### src/rtl/vga_timing_pkg.sv
// VGA raster timing defaults and the sync bundle carried down the delay line.
package vga_timing_pkg;

    localparam int H_VISIBLE_DEF = 640;
    localparam int H_FP_DEF      = 16;
    localparam int H_SYNC_DEF    = 96;
    localparam int H_BP_DEF      = 48;
    localparam int V_VISIBLE_DEF = 480;
    localparam int V_FP_DEF      = 10;
    localparam int V_SYNC_DEF    = 2;
    localparam int V_BP_DEF      = 33;

    localparam int H_TOTAL = H_VISIBLE_DEF + H_FP_DEF + H_SYNC_DEF + H_BP_DEF;
    localparam int V_TOTAL = V_VISIBLE_DEF + V_FP_DEF + V_SYNC_DEF + V_BP_DEF;

    typedef struct packed {
        logic hs;
        logic vs;
        logic de;
    } sync_bits_t;

    localparam sync_bits_t SYNC_IDLE = '{hs: 1'b1, vs: 1'b1, de: 1'b0};

    function automatic logic in_win(input logic [9:0] v, input int lo, input int len);
        return (v >= 10'(lo)) && (v < 10'(lo + len));
    endfunction

endpackage

### src/rtl/vga_scan_driver_clk_en_divider.sv
// Pixel-tick strobe: one Clk-wide pulse every CLK_DIV cycles.
module clk_en_divider #(
    parameter int CLK_DIV = 2
) (
    input  logic clk,
    input  logic rst_n,
    output logic pix_en
);

    localparam int DW = (CLK_DIV > 1) ? $clog2(CLK_DIV) : 1;
    localparam logic [DW-1:0] LAST = DW'(CLK_DIV - 1);

    logic [DW-1:0] div_q;
    logic [DW-1:0] div_d;

    always_comb begin
        div_d = (div_q == LAST) ? '0 : div_q + DW'(1);
    end

    always_ff @(posedge clk or negedge rst_n) begin
        if (!rst_n) begin
            div_q <= '0;
        end else begin
            div_q <= div_d;
        end
    end

    assign pix_en = (div_q == LAST);

endmodule

### src/rtl/vga_scan_driver.sv
// Raster counter, renderer coordinate publisher and registered VGA pin driver.
import vga_timing_pkg::*;

module vga_scan_driver #(
    parameter int CLK_DIV   = 2,
    parameter int H_VISIBLE = H_VISIBLE_DEF,
    parameter int H_FP      = H_FP_DEF,
    parameter int H_SYNC    = H_SYNC_DEF,
    parameter int H_BP      = H_BP_DEF,
    parameter int V_VISIBLE = V_VISIBLE_DEF,
    parameter int V_FP      = V_FP_DEF,
    parameter int V_SYNC    = V_SYNC_DEF,
    parameter int V_BP      = V_BP_DEF,
    parameter int PIPE_LAT  = 0
) (
    input  logic       Clk,
    input  logic       Reset_n,
    input  logic [3:0] Red,
    input  logic [3:0] Green,
    input  logic [3:0] Blue,
    output logic [9:0] DrawX,
    output logic [9:0] DrawY,
    output logic       pix_en,
    output logic       frame_start,
    output logic       vblank,
    output logic       vga_hs,
    output logic       vga_vs,
    output logic       vga_de,
    output logic [3:0] vga_r,
    output logic [3:0] vga_g,
    output logic [3:0] vga_b
);

    localparam int H_TOT = H_VISIBLE + H_FP + H_SYNC + H_BP;
    localparam int V_TOT = V_VISIBLE + V_FP + V_SYNC + V_BP;
    localparam int PL    = (PIPE_LAT > 0) ? PIPE_LAT : 1;

    logic [9:0]  hc_q, hc_d;
    logic [9:0]  vc_q, vc_d;
    sync_bits_t  raw, tap;
    sync_bits_t  pipe_q [PL];
    sync_bits_t  pipe_d [PL];
    sync_bits_t  out_q, out_d;
    logic [11:0] rgb_q, rgb_d;

    clk_en_divider #(.CLK_DIV(CLK_DIV)) u_div (
        .clk    (Clk),
        .rst_n  (Reset_n),
        .pix_en (pix_en)
    );

    always_comb begin
        hc_d = hc_q;
        vc_d = vc_q;
        if (pix_en) begin
            if (hc_q == 10'(H_TOT - 1)) begin
                hc_d = '0;
                vc_d = (vc_q == 10'(V_TOT - 1)) ? '0 : vc_q + 10'd1;
            end else begin
                hc_d = hc_q + 10'd1;
            end
        end
    end

    always_comb begin
        raw.de = (hc_q < 10'(H_VISIBLE)) && (vc_q < 10'(V_VISIBLE));
        raw.hs = !in_win(hc_q, H_VISIBLE + H_FP, H_SYNC);
        raw.vs = !in_win(vc_q, V_VISIBLE + V_FP, V_SYNC);
    end

    // Syncs ride the same delay as the renderer so colour and syncs stay aligned.
    always_comb begin
        pipe_d = pipe_q;
        if (pix_en) begin
            pipe_d[0] = raw;
            for (int k = 1; k < PL; k++) begin
                pipe_d[k] = pipe_q[k-1];
            end
        end
        tap = (PIPE_LAT == 0) ? raw : pipe_q[PL-1];
    end

    always_comb begin
        out_d = out_q;
        rgb_d = rgb_q;
        if (pix_en) begin
            out_d = tap;
            rgb_d = tap.de ? {Red, Green, Blue} : 12'h000;
        end
    end

    always_ff @(posedge Clk or negedge Reset_n) begin
        if (!Reset_n) begin
            hc_q  <= '0;
            vc_q  <= '0;
            out_q <= SYNC_IDLE;
            rgb_q <= '0;
            for (int k = 0; k < PL; k++) begin
                pipe_q[k] <= SYNC_IDLE;
            end
        end else begin
            hc_q   <= hc_d;
            vc_q   <= vc_d;
            out_q  <= out_d;
            rgb_q  <= rgb_d;
            pipe_q <= pipe_d;
        end
    end

    assign DrawX       = hc_q;
    assign DrawY       = vc_q;
    assign vblank      = (vc_q >= 10'(V_VISIBLE));
    assign frame_start = pix_en && (hc_q == 10'(H_TOT - 1))
                                && (vc_q == 10'(V_TOT - 1));
    assign vga_hs      = out_q.hs;
    assign vga_vs      = out_q.vs;
    assign vga_de      = out_q.de;
    assign vga_r       = rgb_q[11:8];
    assign vga_g       = rgb_q[7:4];
    assign vga_b       = rgb_q[3:0];

endmodule
### config.mk
export PLATFORM = ihp-sg13g2
export DESIGN_NAME = vga_scan_driver
export DESIGN_NICKNAME = d
export VERILOG_FILES = /design/src/rtl/vga_timing_pkg.sv /design/src/rtl/vga_scan_driver_clk_en_divider.sv /design/src/rtl/vga_scan_driver.sv
export SDC_FILE = /design/constraint.sdc
export NUM_CORES = 1
export LEC_CHECK = 0
export ABC_AREA = 1
export ABC_CLOCK_PERIOD_IN_PS = 1500
export BUFFER_PORTS_ARGS = -buffer_cell sg13g2_buf_2
export CAP_MARGIN = 20
export CORE_MARGIN = 25
export CORE_UTILIZATION = 57
export DETAILED_ROUTE_END_ITERATION = 16
export GPL_ROUTABILITY_DRIVEN = 0
export PLACE_DENSITY = 0.87
export SKIP_LAST_GASP = 1
export SLEW_MARGIN = 20
export SYNTH_ARGS = -nofsm -noshare
export SYNTH_HDL_FRONTEND = slang
export SYNTH_HIERARCHICAL = 1
export SYNTH_SLANG_ARGS = --single-unit
### constraint.sdc
create_clock -name Clk -period 1.5 [get_ports Clk]
set_input_delay 0.3 -clock Clk [delete_from_list [all_inputs] [get_ports Clk]]
set_output_delay 0.3 -clock Clk [all_outputs]
set_load 0.02 [all_outputs]
======== After elaboration in Yosys (flattened, before gate mapping) ========
Index checks and enable logic that the tools add are counted.
Widths: inputs -> output; s select.
cells by class
  add/sub/neg operators ................... 3
  $lt $le $gt $ge ......................... 7
  eq/ne operators ......................... 2
  mux-type cells .......................... 4
  reductions and logical operators ........ 8
operators with widths
  cell                   number
  $add 10x1->10 const B  2
  $eq 10x10->1 const B   2
  $ge 10x9->1 const B    2
  $lt 10x10->1 const B   2
  $lt 10x9->1 const B    2
  $mux 10                2
  $mux 12                1
  $ge 10x10->1 const B   1
  $logic_and 1x1->1      5
  $logic_not 1->1        2
  $reduce_and 2->1       1
  $add 1x1->1 const B    1
  $mux 1                 1
storage, ports and cells
  register bits ........................... 36
  input bits .............................. 14
  output and inout port bits .............. 38

======== Longest topological paths before layout ========
Gate-level depths: netlist of the first run.
  depth after elaboration ................. 3
  gate-level depth with buffers ........... 7
  mapped depth without buffers ............ 7

======== Modules after synthesis ========
Netlist of the first run, hierarchy kept.
by module, submodules not included
  module           instances  cells each  area an instance (um2)
  vga_scan_driver  1          208         3120.7
  clk_en_divider   1          2           56.2

======== Worst setup path before layout of the first run ========
No wires, ideal clock.
  path kind ............................... reg2out
  from .................................... reg hc_q[8], in the netlist DrawX[8]
  to ...................................... out frame_start
  arrival ................................. 871 ps
  slack ................................... 329 ps
  stages on the path, launching flop included .. 6
  path buffers ............................ 0
  cells stage by stage .................... dfrbpq_1 > nand3_1 > nor2b_2 > nor2b_2 > nand2_1 > inv_1
between the ends
  longest elaborated chain between the ends .. 3
ends and longest elaborated chain
  element                 line                    text
  from (decl)             vga_scan_driver.sv:38   logic [9:0] hc_q, hc_d;
  from (signal assigned)  vga_scan_driver.sv:94   hc_q <= '0;
  from (signal assigned)  vga_scan_driver.sv:102  hc_q <= hc_d;
  $eq 10x10->1            vga_scan_driver.sv:113  assign frame_start = pix_en && (hc_q == 10'(H_TOT - 1))
  $logic_and 1x1->1       vga_scan_driver.sv:113
  $logic_and 1x1->1       vga_scan_driver.sv:114  && (vc_q == 10'(V_TOT - 1));
  to (decl)               vga_scan_driver.sv:24   output logic frame_start,
Every way passes these cells.

======== Worst setup path in the final report of the first run ========
  from .................................... reg u_div.div_q, in the netlist u_div/pix_en
  to ...................................... out frame_start
between the ends
  longest elaborated chain between the ends .. 2
ends and longest elaborated chain
  element                 line                                  text
  from (decl)             vga_scan_driver_clk_en_divider.sv:13  logic [DW-1:0] div_q;
  from (signal assigned)  vga_scan_driver_clk_en_divider.sv:24  div_q <= div_d;
  $logic_and 1x1->1       vga_scan_driver.sv:113
  $logic_and 1x1->1       vga_scan_driver.sv:114
Every way passes these cells.

==> results of run 1 <==
==> through the flow <==
| step | hold WS, ns | instances | total power, W | setup WS (ns) |
|---|---|---|---|---|
| global route | 0.2466 | 282 | 0.001849 | 0.004071 |
| finish | 0.2590 | 282 | 0.001792 | 0.1115 |
| floorplan | 0.3278 | 210 | 0.001322 | 0.3285 |
| CTS | 0.2539 | 282 | 0.001805 | 0.1018 |
| global placement | 0.2785 | 269 | 0.001362 | 0.3844 |
| detailed placement | 0.2865 | 269 | 0.001363 | 0.3531 |
==> how the worst min path moves through the flow <==
stage,from,end,slack (ns)
5_1_grt,Red[0],rgb_q[8],0.25
4_1_cts,Blue[0],rgb_q[0],0.25
3_5_place_dp,rgb_q[1],rgb_q[1],0.29
3_3_place_gp,rgb_q[7],rgb_q[7],0.28
2_1_floorplan,rgb_q[0],rgb_q[0],0.33
6_report,Blue[0],rgb_q[0],0.26
==> kinds of logic after synthesis <==
group           after synthesis  share of synthesized area (%)
buf+inv                      43                          7.938
compound gates               23                          6.624
simple gates                101                          26.73
xor+xnor                      7                          3.198
flops                        36                          55.51
==> sequential cells by signal (all words and copies together), names as in the netlist <==
name and count:
vga_de 1, rgb_q 12, DrawX 10, u_div/pix_en 1
vga_hs 1, vga_vs 1, DrawY 10
==> tightest hold or removal path: cells and delay by family <==
family / cells / cell delay (ns)
buffers and inverters: 2 / 0.09
AO/OA/AOI/OAI: 1 / 0.05
==> power by group through the flow <==
stage	registers [W]	logic [W]	clock network [W]
final	0.00129	0.0000581	0.000443
after global routing	0.00129	0.0000635	0.000495
after CTS	0.00129	0.0000590	0.000456
after detailed placement	0.00130	0.0000587	0
after global placement	0.00130	0.0000577	0
after floorplan	0.00131	0.00000809	0
==> final cells by class <==
class / count / share of cell area [%]
multi-input combinational: 131 / 30.17
timing repair buffer: 62 / 14.14
sequential: 36 / 45.83
clock inverter: 4 / 0.5658
inverter: 40 / 5.893
clock buffer: 9 / 3.395
==> placed cells by master, fill, tap and decap left out, drive strengths merged, types with 2 or more instances in the layout <==
cell | netlist | layout
nand2 | 41 | 41
nand3 | 9 | 9
xnor2 | 6 | 6
a21oi | 5 | 5
nor2 | 24 | 24
inv | 40 | 44
and2 | 2 | 2
o21ai | 17 | 17
buf | 3 | 71
nor3 | 8 | 8
nor2b | 8 | 8
nand4 | 7 | 7
dfrbpq | 36 | 36
==> routing by layer <==
| metal | routed length, um | vias to the layer above | part of all wire, % | global-route usage (%) |
|---|---|---|---|---|
| Metal4 | 164 | 0 | 2.6 | 0 |
| Metal2 | 3077 | 682 | 49 | 14.03 |
| Metal1 | - | 824 | - | - |
| Metal5 | 0 | - | 0 | 0 |
| Metal3 | 3032 | 32 | 48 | 9.480 |
==> impl_metrics.yaml, run 1 <==
run_status:
  status: "completed"
detailed_routing:
  first_pass_iters: 4
  viasPerCell: 5.454
  ant_nets: 0
  routed_wl_um: 6274
  drt_first_iter_violations: 103
  wire_per_inst_um: 22.25
  drc: 0
  via_count: 1538
critical_path:
  cp_num_cells: 7
  reg2reg_slack_ns: 0.37
  worstReg2RegStart: "u_div/pix_en"
  r2r_end: "DrawY[7]"
  crit_start: "u_div/pix_en"
  cpMaxStageDelayCell: "dfrbpq_1"
  criticalPathCategory: "reg2out"
  path_delay_family: "simple AND/OR/NAND/NOR gates"
  crit_required_ns: 1.20
  r2r_cells: 4
  path_common_cell: "nor2b_2"
  cp-endpoint: "frame_start"
  cp.arrival_ns: 1.09
  max_stage_delay_ns: 0.26
  crit_fanout: 7
  critPathLaunchType: "flop"
  path_cells: "nand2_2, nor2b_2, nand3_1, nor2b_2, nand2_1, inv_1, buf_2"
  cp_num_buf_inv: 2
  endpoint_kind: "primary output"
sta:
  fin_tns_setup_ns: 0
  worstMarginPinSlew_ns: 0.2676
  fin_worst_skew_ns: 0.003224
  period_share_pct: 92.57
  slew_headroom_pct: 89.33
  finalHoldViolations: 0
  drv_slew: 0
  max_freq_mhz: 720.2
  period_needed_ns: 1.389
  drv_fanout: 0
  setup_viol: 0
  rsz0062_at_grt: "false"
layout:
  seq_area_mm2: 0.001764
  fill_cells: 256
  final_util_pct: 72.49
  final_area_mm2: 0.003848
  multi_input_area_mm2: 0.001161
  syn_to_final_growth_pct: 21.13
  drive_above_1_share_pct: 25.89
  diodes: 0
  fin_nets: 294
yosys:
  netlist_instances: 210
  syn_area_mm2: 0.003177
  synth_seq_cells: 36
  synth.most_common_cell: "nand2_1"
  yosysSeqAreaShare_pct: 55.51
  synth_area_leaders: "dfrbpq_1 56%, nand2_1 8.7%, inv_1 6.3%"
  netlist.area_leader.share_pct: 55.51
  yosys.area.top_type: "dfrbpq_1"
  avgSynthCellArea_um2: 15.13
  synth_common_cells: "38 x nand2_1, 37 x inv_1, 36 x dfrbpq_1, 23 x nor2_1, 17 x o21ai_1"
  synth_cell_types: 24
  syn_nets: 224
  synthFlopType: "dfrbpq_1"
  synth.yosys.warnings: 4
global_routing:
  grt_overflow: 0
  first_global_vias: 1541
  grt_pass1_wl_um: 9842
  grt_max_degree: 9
  grtUsageTotal_pct: 5.751
  antenna_found_initial: 0
power_and_ir_drop:
  cellPowerDensity_mw_per_mm2: 465.5
  p_int_w: 0.001538
  vdd_drop_max_mv: 6.933
  power_leakage_nw: 111.1
  clkPwrFrac_pct: 24.7
  power_switching_w: 0.0002536
  seq_power_share_pct: 72.0
  swShare_pct: 14.15
  pwr-share-comb_pct: 3.2
cts:
  ctsRootBufferMaster: "buf_4"
  postCtsResizedCells: 0
  clk_latency_ns: 0.22
  cts_tree: "built"
  hold_buffers: 0
  path_clk_slew_ns: 0.04
  cts_setup_buffers: 0
  clock_sinks: 36
  htree_num_levels: 3
  clk_path_buf_depth: 2
  cts_inserted_buffers: 9
floorplan:
  die_w_um: 124.7
  nWellTaps: 0
  ioPinCount: 52
  fp.coreArea_mm2: 0.005309
  dieArea_mm2: 0.01554
  initial_utilization_pct: 59.84
  rows: 19
  die_h_um: 124.7
placed_design:
  placed_cell_area_mm2: 0.003696
  hpwl_um: 5116
  io_buffers: 51
worst_hold_path:
  holdCritPathClass: "in2reg"
  holdPathStages: 3
run:
  maxCapViolCount: 0
(Power assumes the default switching activity.)
==> inputs of run 2 (changes only) <==
- REMOVE_ABC_BUFFERS: default -> 1
==> run 2 against run 1 <==
  * Sequential share of layout area barely moved
  * Utilization hardly changed
  * Maximum frequency grew 1.5%
  * Count of clock-buffer cells in the layout did not move
  * Routed wire length about the same
  * Clock skew increased by 0.00087 ns
  * Power is essentially flat
  * Die area unchanged
  * Setup slack better by 0.021 ns
  * Clock power about the same
  * First-iteration DRC count shrank 3.9%
  * Critical endpoint unchanged
  * Largest cell class unchanged
==> impl_metrics.yaml, run 2 (synthesis results as in run 1) <==
run_status:
  status: "completed"
run:
  maxCapViolCount: 0
detailed_routing:
  ant_nets: 0
  via_count: 1521
  first_pass_iters: 4
  routed_wl_um: 6270
  wire_per_inst_um: 22.23
  viasPerCell: 5.394
  drc: 0
  drt_first_iter_violations: 99
layout:
  regMostFlops: "rgb_q"
  syn_to_final_growth_pct: 21.07
  final_cells: 282
  drive_above_1_share_pct: 25.53
  final_common_cell: "buf_2"
  diodes: 0
  fin_nets: 294
  multi_input_area_mm2: 0.001161
  largest_reg_flops: 12
  seq_area_mm2: 0.001764
  final_cell_mix: "51 x buf_2, 41 x inv_1, 38 x nand2_1"
  fill_cells: 252
power_and_ir_drop:
  power_leakage_nw: 112.6
  p_int_w: 0.001537
  vdd_drop_max_mv: 2.330
  power_switching_w: 0.0002539
  cellPowerDensity_mw_per_mm2: 465.7
  pwr-share-comb_pct: 3.2
  swShare_pct: 14.17
  seq_power_share_pct: 72.1
  clkPwrFrac_pct: 24.8
critical_path:
  endpoint_kind: "primary output"
  cpMaxStageDelayCell: "dfrbpq_1"
  crit_start: "DrawX[8]"
  worstReg2RegStart: "DrawX[8]"
  cp.arrival_ns: 1.07
  critPathLaunchType: "flop"
  crit_fanout: 7
  crit_required_ns: 1.20
  path_cells: "nand3_1, nor2b_2, nor2b_2, nand2_1, inv_1, buf_2"
  criticalPathCategory: "reg2out"
  path_common_cell: "nor2b_2"
  max_stage_delay_ns: 0.25
global_routing:
  first_global_vias: 1584
  grt_overflow: 0
  grt_max_degree: 9
  grt_pass1_wl_um: 10140
  grtUsageTotal_pct: 5.894
  antenna_found_initial: 0
floorplan:
  die_w_um: 124.7
  nWellTaps: 0
  ioPinCount: 52
  fp.coreArea_mm2: 0.005309
  initial_utilization_pct: 59.84
  rows: 19
  dieArea_mm2: 0.01554
  die_h_um: 124.7
sta:
  slew_headroom_pct: 89.48
  setup_slack_ns: 0.1324
  period_share_pct: 91.17
  drv_fanout: 0
  finalHoldViolations: 0
  worstMarginPinSlew_ns: 0.2639
  setup_viol: 0
  fin_tns_setup_ns: 0
  drv_slew: 0
  rsz0062_at_grt: "false"
  fin_hold_ws_ns: 0.2535
  period_needed_ns: 1.368
  fin_worst_skew_ns: 0.004098
  max_freq_mhz: 731.2
cts:
  hold_buffers: 0
  cts_tree: "built"
  clk_path_buf_depth: 2
  path_clk_slew_ns: 0.04
  postCtsResizedCells: 0
  ctsRootBufferMaster: "buf_4"
  cts_setup_buffers: 0
  clock_sinks: 36
  clk_latency_ns: 0.22
  cts_inserted_buffers: 9
  htree_num_levels: 3
worst_hold_path:
  holdCritPathClass: "in2reg"
  min_from: "Blue[1]"
placed_design:
  hpwl_um: 5075
  pre_cts_ws_ns: 0.3719
  io_buffers: 51
  placed_cells: 269
-- run 2: layout make-up --
class                           count  share of cell area [%]
Sequential cell                    36                   45.85
Multi-Input combinational cell    131                   30.19
Timing Repair Buffer               62                   14.10
Inverter                           40                   5.896
Clock buffer                        9                   3.396
Clock inverter                      4                  0.5660
-- run 2: worst max-delay path: cells and delay by family, from the launching register on --
family / cells / cell delay (ns)
buf+inv: 2 / 0.14
flops: 1 / 0.25
simple gates: 4 / 0.47
-- run 2: path summary, 6_finish.rpt --
path / endpoint / slack, ns / cells after the start
min in group asynchronous: DrawY[3] / 0.31 / 1
min: rgb_q[1] / 0.25 / 3
max: frame_start / 0.13 / 6
max in group asynchronous: DrawY[1] / 0.88 / 2
min reg2reg: rgb_q[1] / 0.29 / 2
max reg2reg: DrawY[9] / 0.37 / 7
-- run 2: power by group through the flow --
stage	clock network, W	logic (W)	registers [W]
after floorplan	0	0.00000809	0.00131
after global placement	0	0.0000568	0.00130
after detailed placement	0	0.0000576	0.00130
after CTS	0.000457	0.0000579	0.00129
after global routing	0.000495	0.0000624	0.00129
final	0.000444	0.0000567	0.00129
-- run 2: metrics by stage --
stage	power (W)	utilization (%)	instance area, um2
after floorplan	0.001322	-	3152
after global placement	0.001361	69.58	3694
after detailed placement	0.001362	69.58	3694
after CTS	0.001805	72.45	3847
after global routing	0.001848	72.45	3847
final	0.001791	72.45	3847
-- run 2: routing by layer --
metal / vias up / routed length [um] / part of all wire, % / track usage (%)
Metal5: - / 0 / 0 / 0
Metal4: 0 / 89 / 1.4 / 0
Metal3: 18 / 2732 / 44 / 8.911
Metal2: 667 / 3448 / 55 / 15.42
Metal1: 836 / - / - / -
==> inputs of run 3 (changes only) <==
- ABC_CLOCK_PERIOD_IN_PS: 1500 -> 1800
- clock period: 1.5 -> 1.8 ns (I/O delays scaled with it)
==> run 3 against run 2 <==
  * Cell count down 1.1%
  * Setup slack better by 0.077 ns
  * Clock power down 16%
  * Hold slack better by 0.035 ns
  * Utilization down 0.38 points
==> impl_metrics.yaml, run 3 (synthesis results as in run 1) <==
run_status:
  status: "completed"
layout:
  syn_to_final_growth_pct: 20.45
  drive_above_1_share_pct: 26.16
  largest_reg_flops: 12
  final_common_cell: "buf_2"
  fin_nets: 291
  final_cell_mix: "52 x buf_2, 41 x inv_1, 38 x nand2_1"
  regMostFlops: "rgb_q"
  diodes: 0
floorplan:
  die_h_um: 124.7
  nWellTaps: 0
  dieArea_mm2: 0.01554
  ioPinCount: 52
  die_w_um: 124.7
  rows: 19
  fp.coreArea_mm2: 0.005309
  initial_utilization_pct: 59.84
power_and_ir_drop:
  pwr-share-comb_pct: 3.2
  power_leakage_nw: 113.5
  p_int_w: 0.001281
  seq_power_share_pct: 71.8
  clkPwrFrac_pct: 25.0
  cellPowerDensity_mw_per_mm2: 391.3
  vdd_drop_max_mv: 2.259
  swShare_pct: 14.44
  power_switching_w: 0.0002163
critical_path:
  cp_num_cells: 7
  crit_required_ns: 1.44
  cp-endpoint: "frame_start"
  endpoint_kind: "primary output"
  path_delay_family: "simple AND/OR/NAND/NOR gates"
  critPathLaunchType: "flop"
  cpMaxStageDelayCell: "dfrbpq_1"
  path_cells: "nand2_2, nor2b_2, nand3_1, nor2b_2, nand2_1, inv_1, buf_2"
  r2r_cells: 6
  cp.arrival_ns: 1.23
  cp_num_buf_inv: 2
  criticalPathCategory: "reg2out"
  r2r_end: "rgb_q[10]"
  worstReg2RegStart: "DrawY[5]"
  max_stage_delay_ns: 0.28
  reg2reg_slack_ns: 0.58
  crit_fanout: 8
  crit_start: "u_div/pix_en"
  path_common_cell: "nor2b_2"
detailed_routing:
  viasPerCell: 5.588
  drt_first_iter_violations: 117
  drc: 0
  ant_nets: 0
  wire_per_inst_um: 23.62
  via_count: 1559
  routed_wl_um: 6590
  first_pass_iters: 4
sta:
  drv_fanout: 0
  period_share_pct: 88.39
  rsz0062_at_grt: "false"
  worstMarginPinSlew_ns: 0.3279
  max_freq_mhz: 628.6
  finalHoldViolations: 0
  fin_hold_ws_ns: 0.2887
  slew_headroom_pct: 86.92
  drv_slew: 0
  setup_viol: 0
  period_needed_ns: 1.591
  fin_tns_setup_ns: 0
  fin_worst_skew_ns: 0.004523
cts:
  clk_path_buf_depth: 2
  clock_sinks: 36
  cts_tree: "built"
  cts_setup_buffers: 0
  cts_inserted_buffers: 9
  path_clk_slew_ns: 0.04
  htree_num_levels: 3
  postCtsResizedCells: 0
  hold_buffers: 0
  clk_latency_ns: 0.22
  ctsRootBufferMaster: "buf_4"
run:
  maxCapViolCount: 0
global_routing:
  grt_overflow: 0
  antenna_found_initial: 0
  grtUsageTotal_pct: 6.043
  grt_max_degree: 9
  first_global_vias: 1556
  grt_pass1_wl_um: 10300
placed_design:
  hpwl_um: 5368
  io_buffers: 51
worst_hold_path:
  holdCritPathClass: "reg2reg"
run 3: worst min path at each step:
stage                          from        end  slack, ns  cells past startpoint
after floorplan              vga_de     vga_de       0.33                      2
after global placement    rgb_q[11]  rgb_q[11]       0.28                      2
after detailed placement   rgb_q[5]   rgb_q[5]       0.28                      2
after CTS                  rgb_q[5]   rgb_q[5]       0.29                      2
after global routing         Red[3]  rgb_q[11]       0.30                      3
final                      rgb_q[1]   rgb_q[1]       0.29                      2
run 3: through the flow:
step	setup slack (ns)	instances	total power [W]	utilization [%]	area, um2
floorplan	0.4735	207	0.001102	-	3152
finish	0.2091	279	0.001497	72.08	3827
global placement	0.4775	266	0.001134	69.21	3674
CTS	0.1942	279	0.001507	72.08	3827
global route	0.03712	279	0.001547	72.08	3827
detailed placement	0.4379	266	0.001135	69.21	3674
run 3: cell type report:
| cell class | count | area (um2) |
|---|---|---|
| flip-flops and latches | 36 | 1764 |
| fillers | 256 | 1482 |
| multi-input cells | 131 | 1161 |
| repair buffers | 59 | 522.5 |
| inverters | 40 | 226.8 |
| clock buffers | 9 | 130.6 |
| clock inverters | 4 | 21.77 |
run 3: tightest hold or removal path, cell delays in order, from the launching register on:
cell and delay [ns]:
dfrbpq_1 0.18, nand2_1 0.04, o21ai_1 0.04
run 3: power groups by stage:
stage	logic (W)	registers [W]	clock network [W]
global placement	0.0000473	0.00109	0
finish	0.0000476	0.00108	0.000374
detailed placement	0.0000484	0.00109	0
global route	0.0000521	0.00107	0.000420
floorplan	0.00000674	0.00110	0
CTS	0.0000487	0.00108	0.000383
run 3: layer usage:
| metal | global-route usage [%] | part of all wire (%) | wire [um] | vias to the layer above |
|---|---|---|---|---|
| Metal1 | - | - | - | 822 |
| Metal2 | 15.63 | 54 | 3590 | 710 |
| Metal3 | 9.275 | 44 | 2927 | 27 |
| Metal4 | 0 | 1.1 | 71 | 0 |
| Metal5 | 0 | 0 | 0 | - |
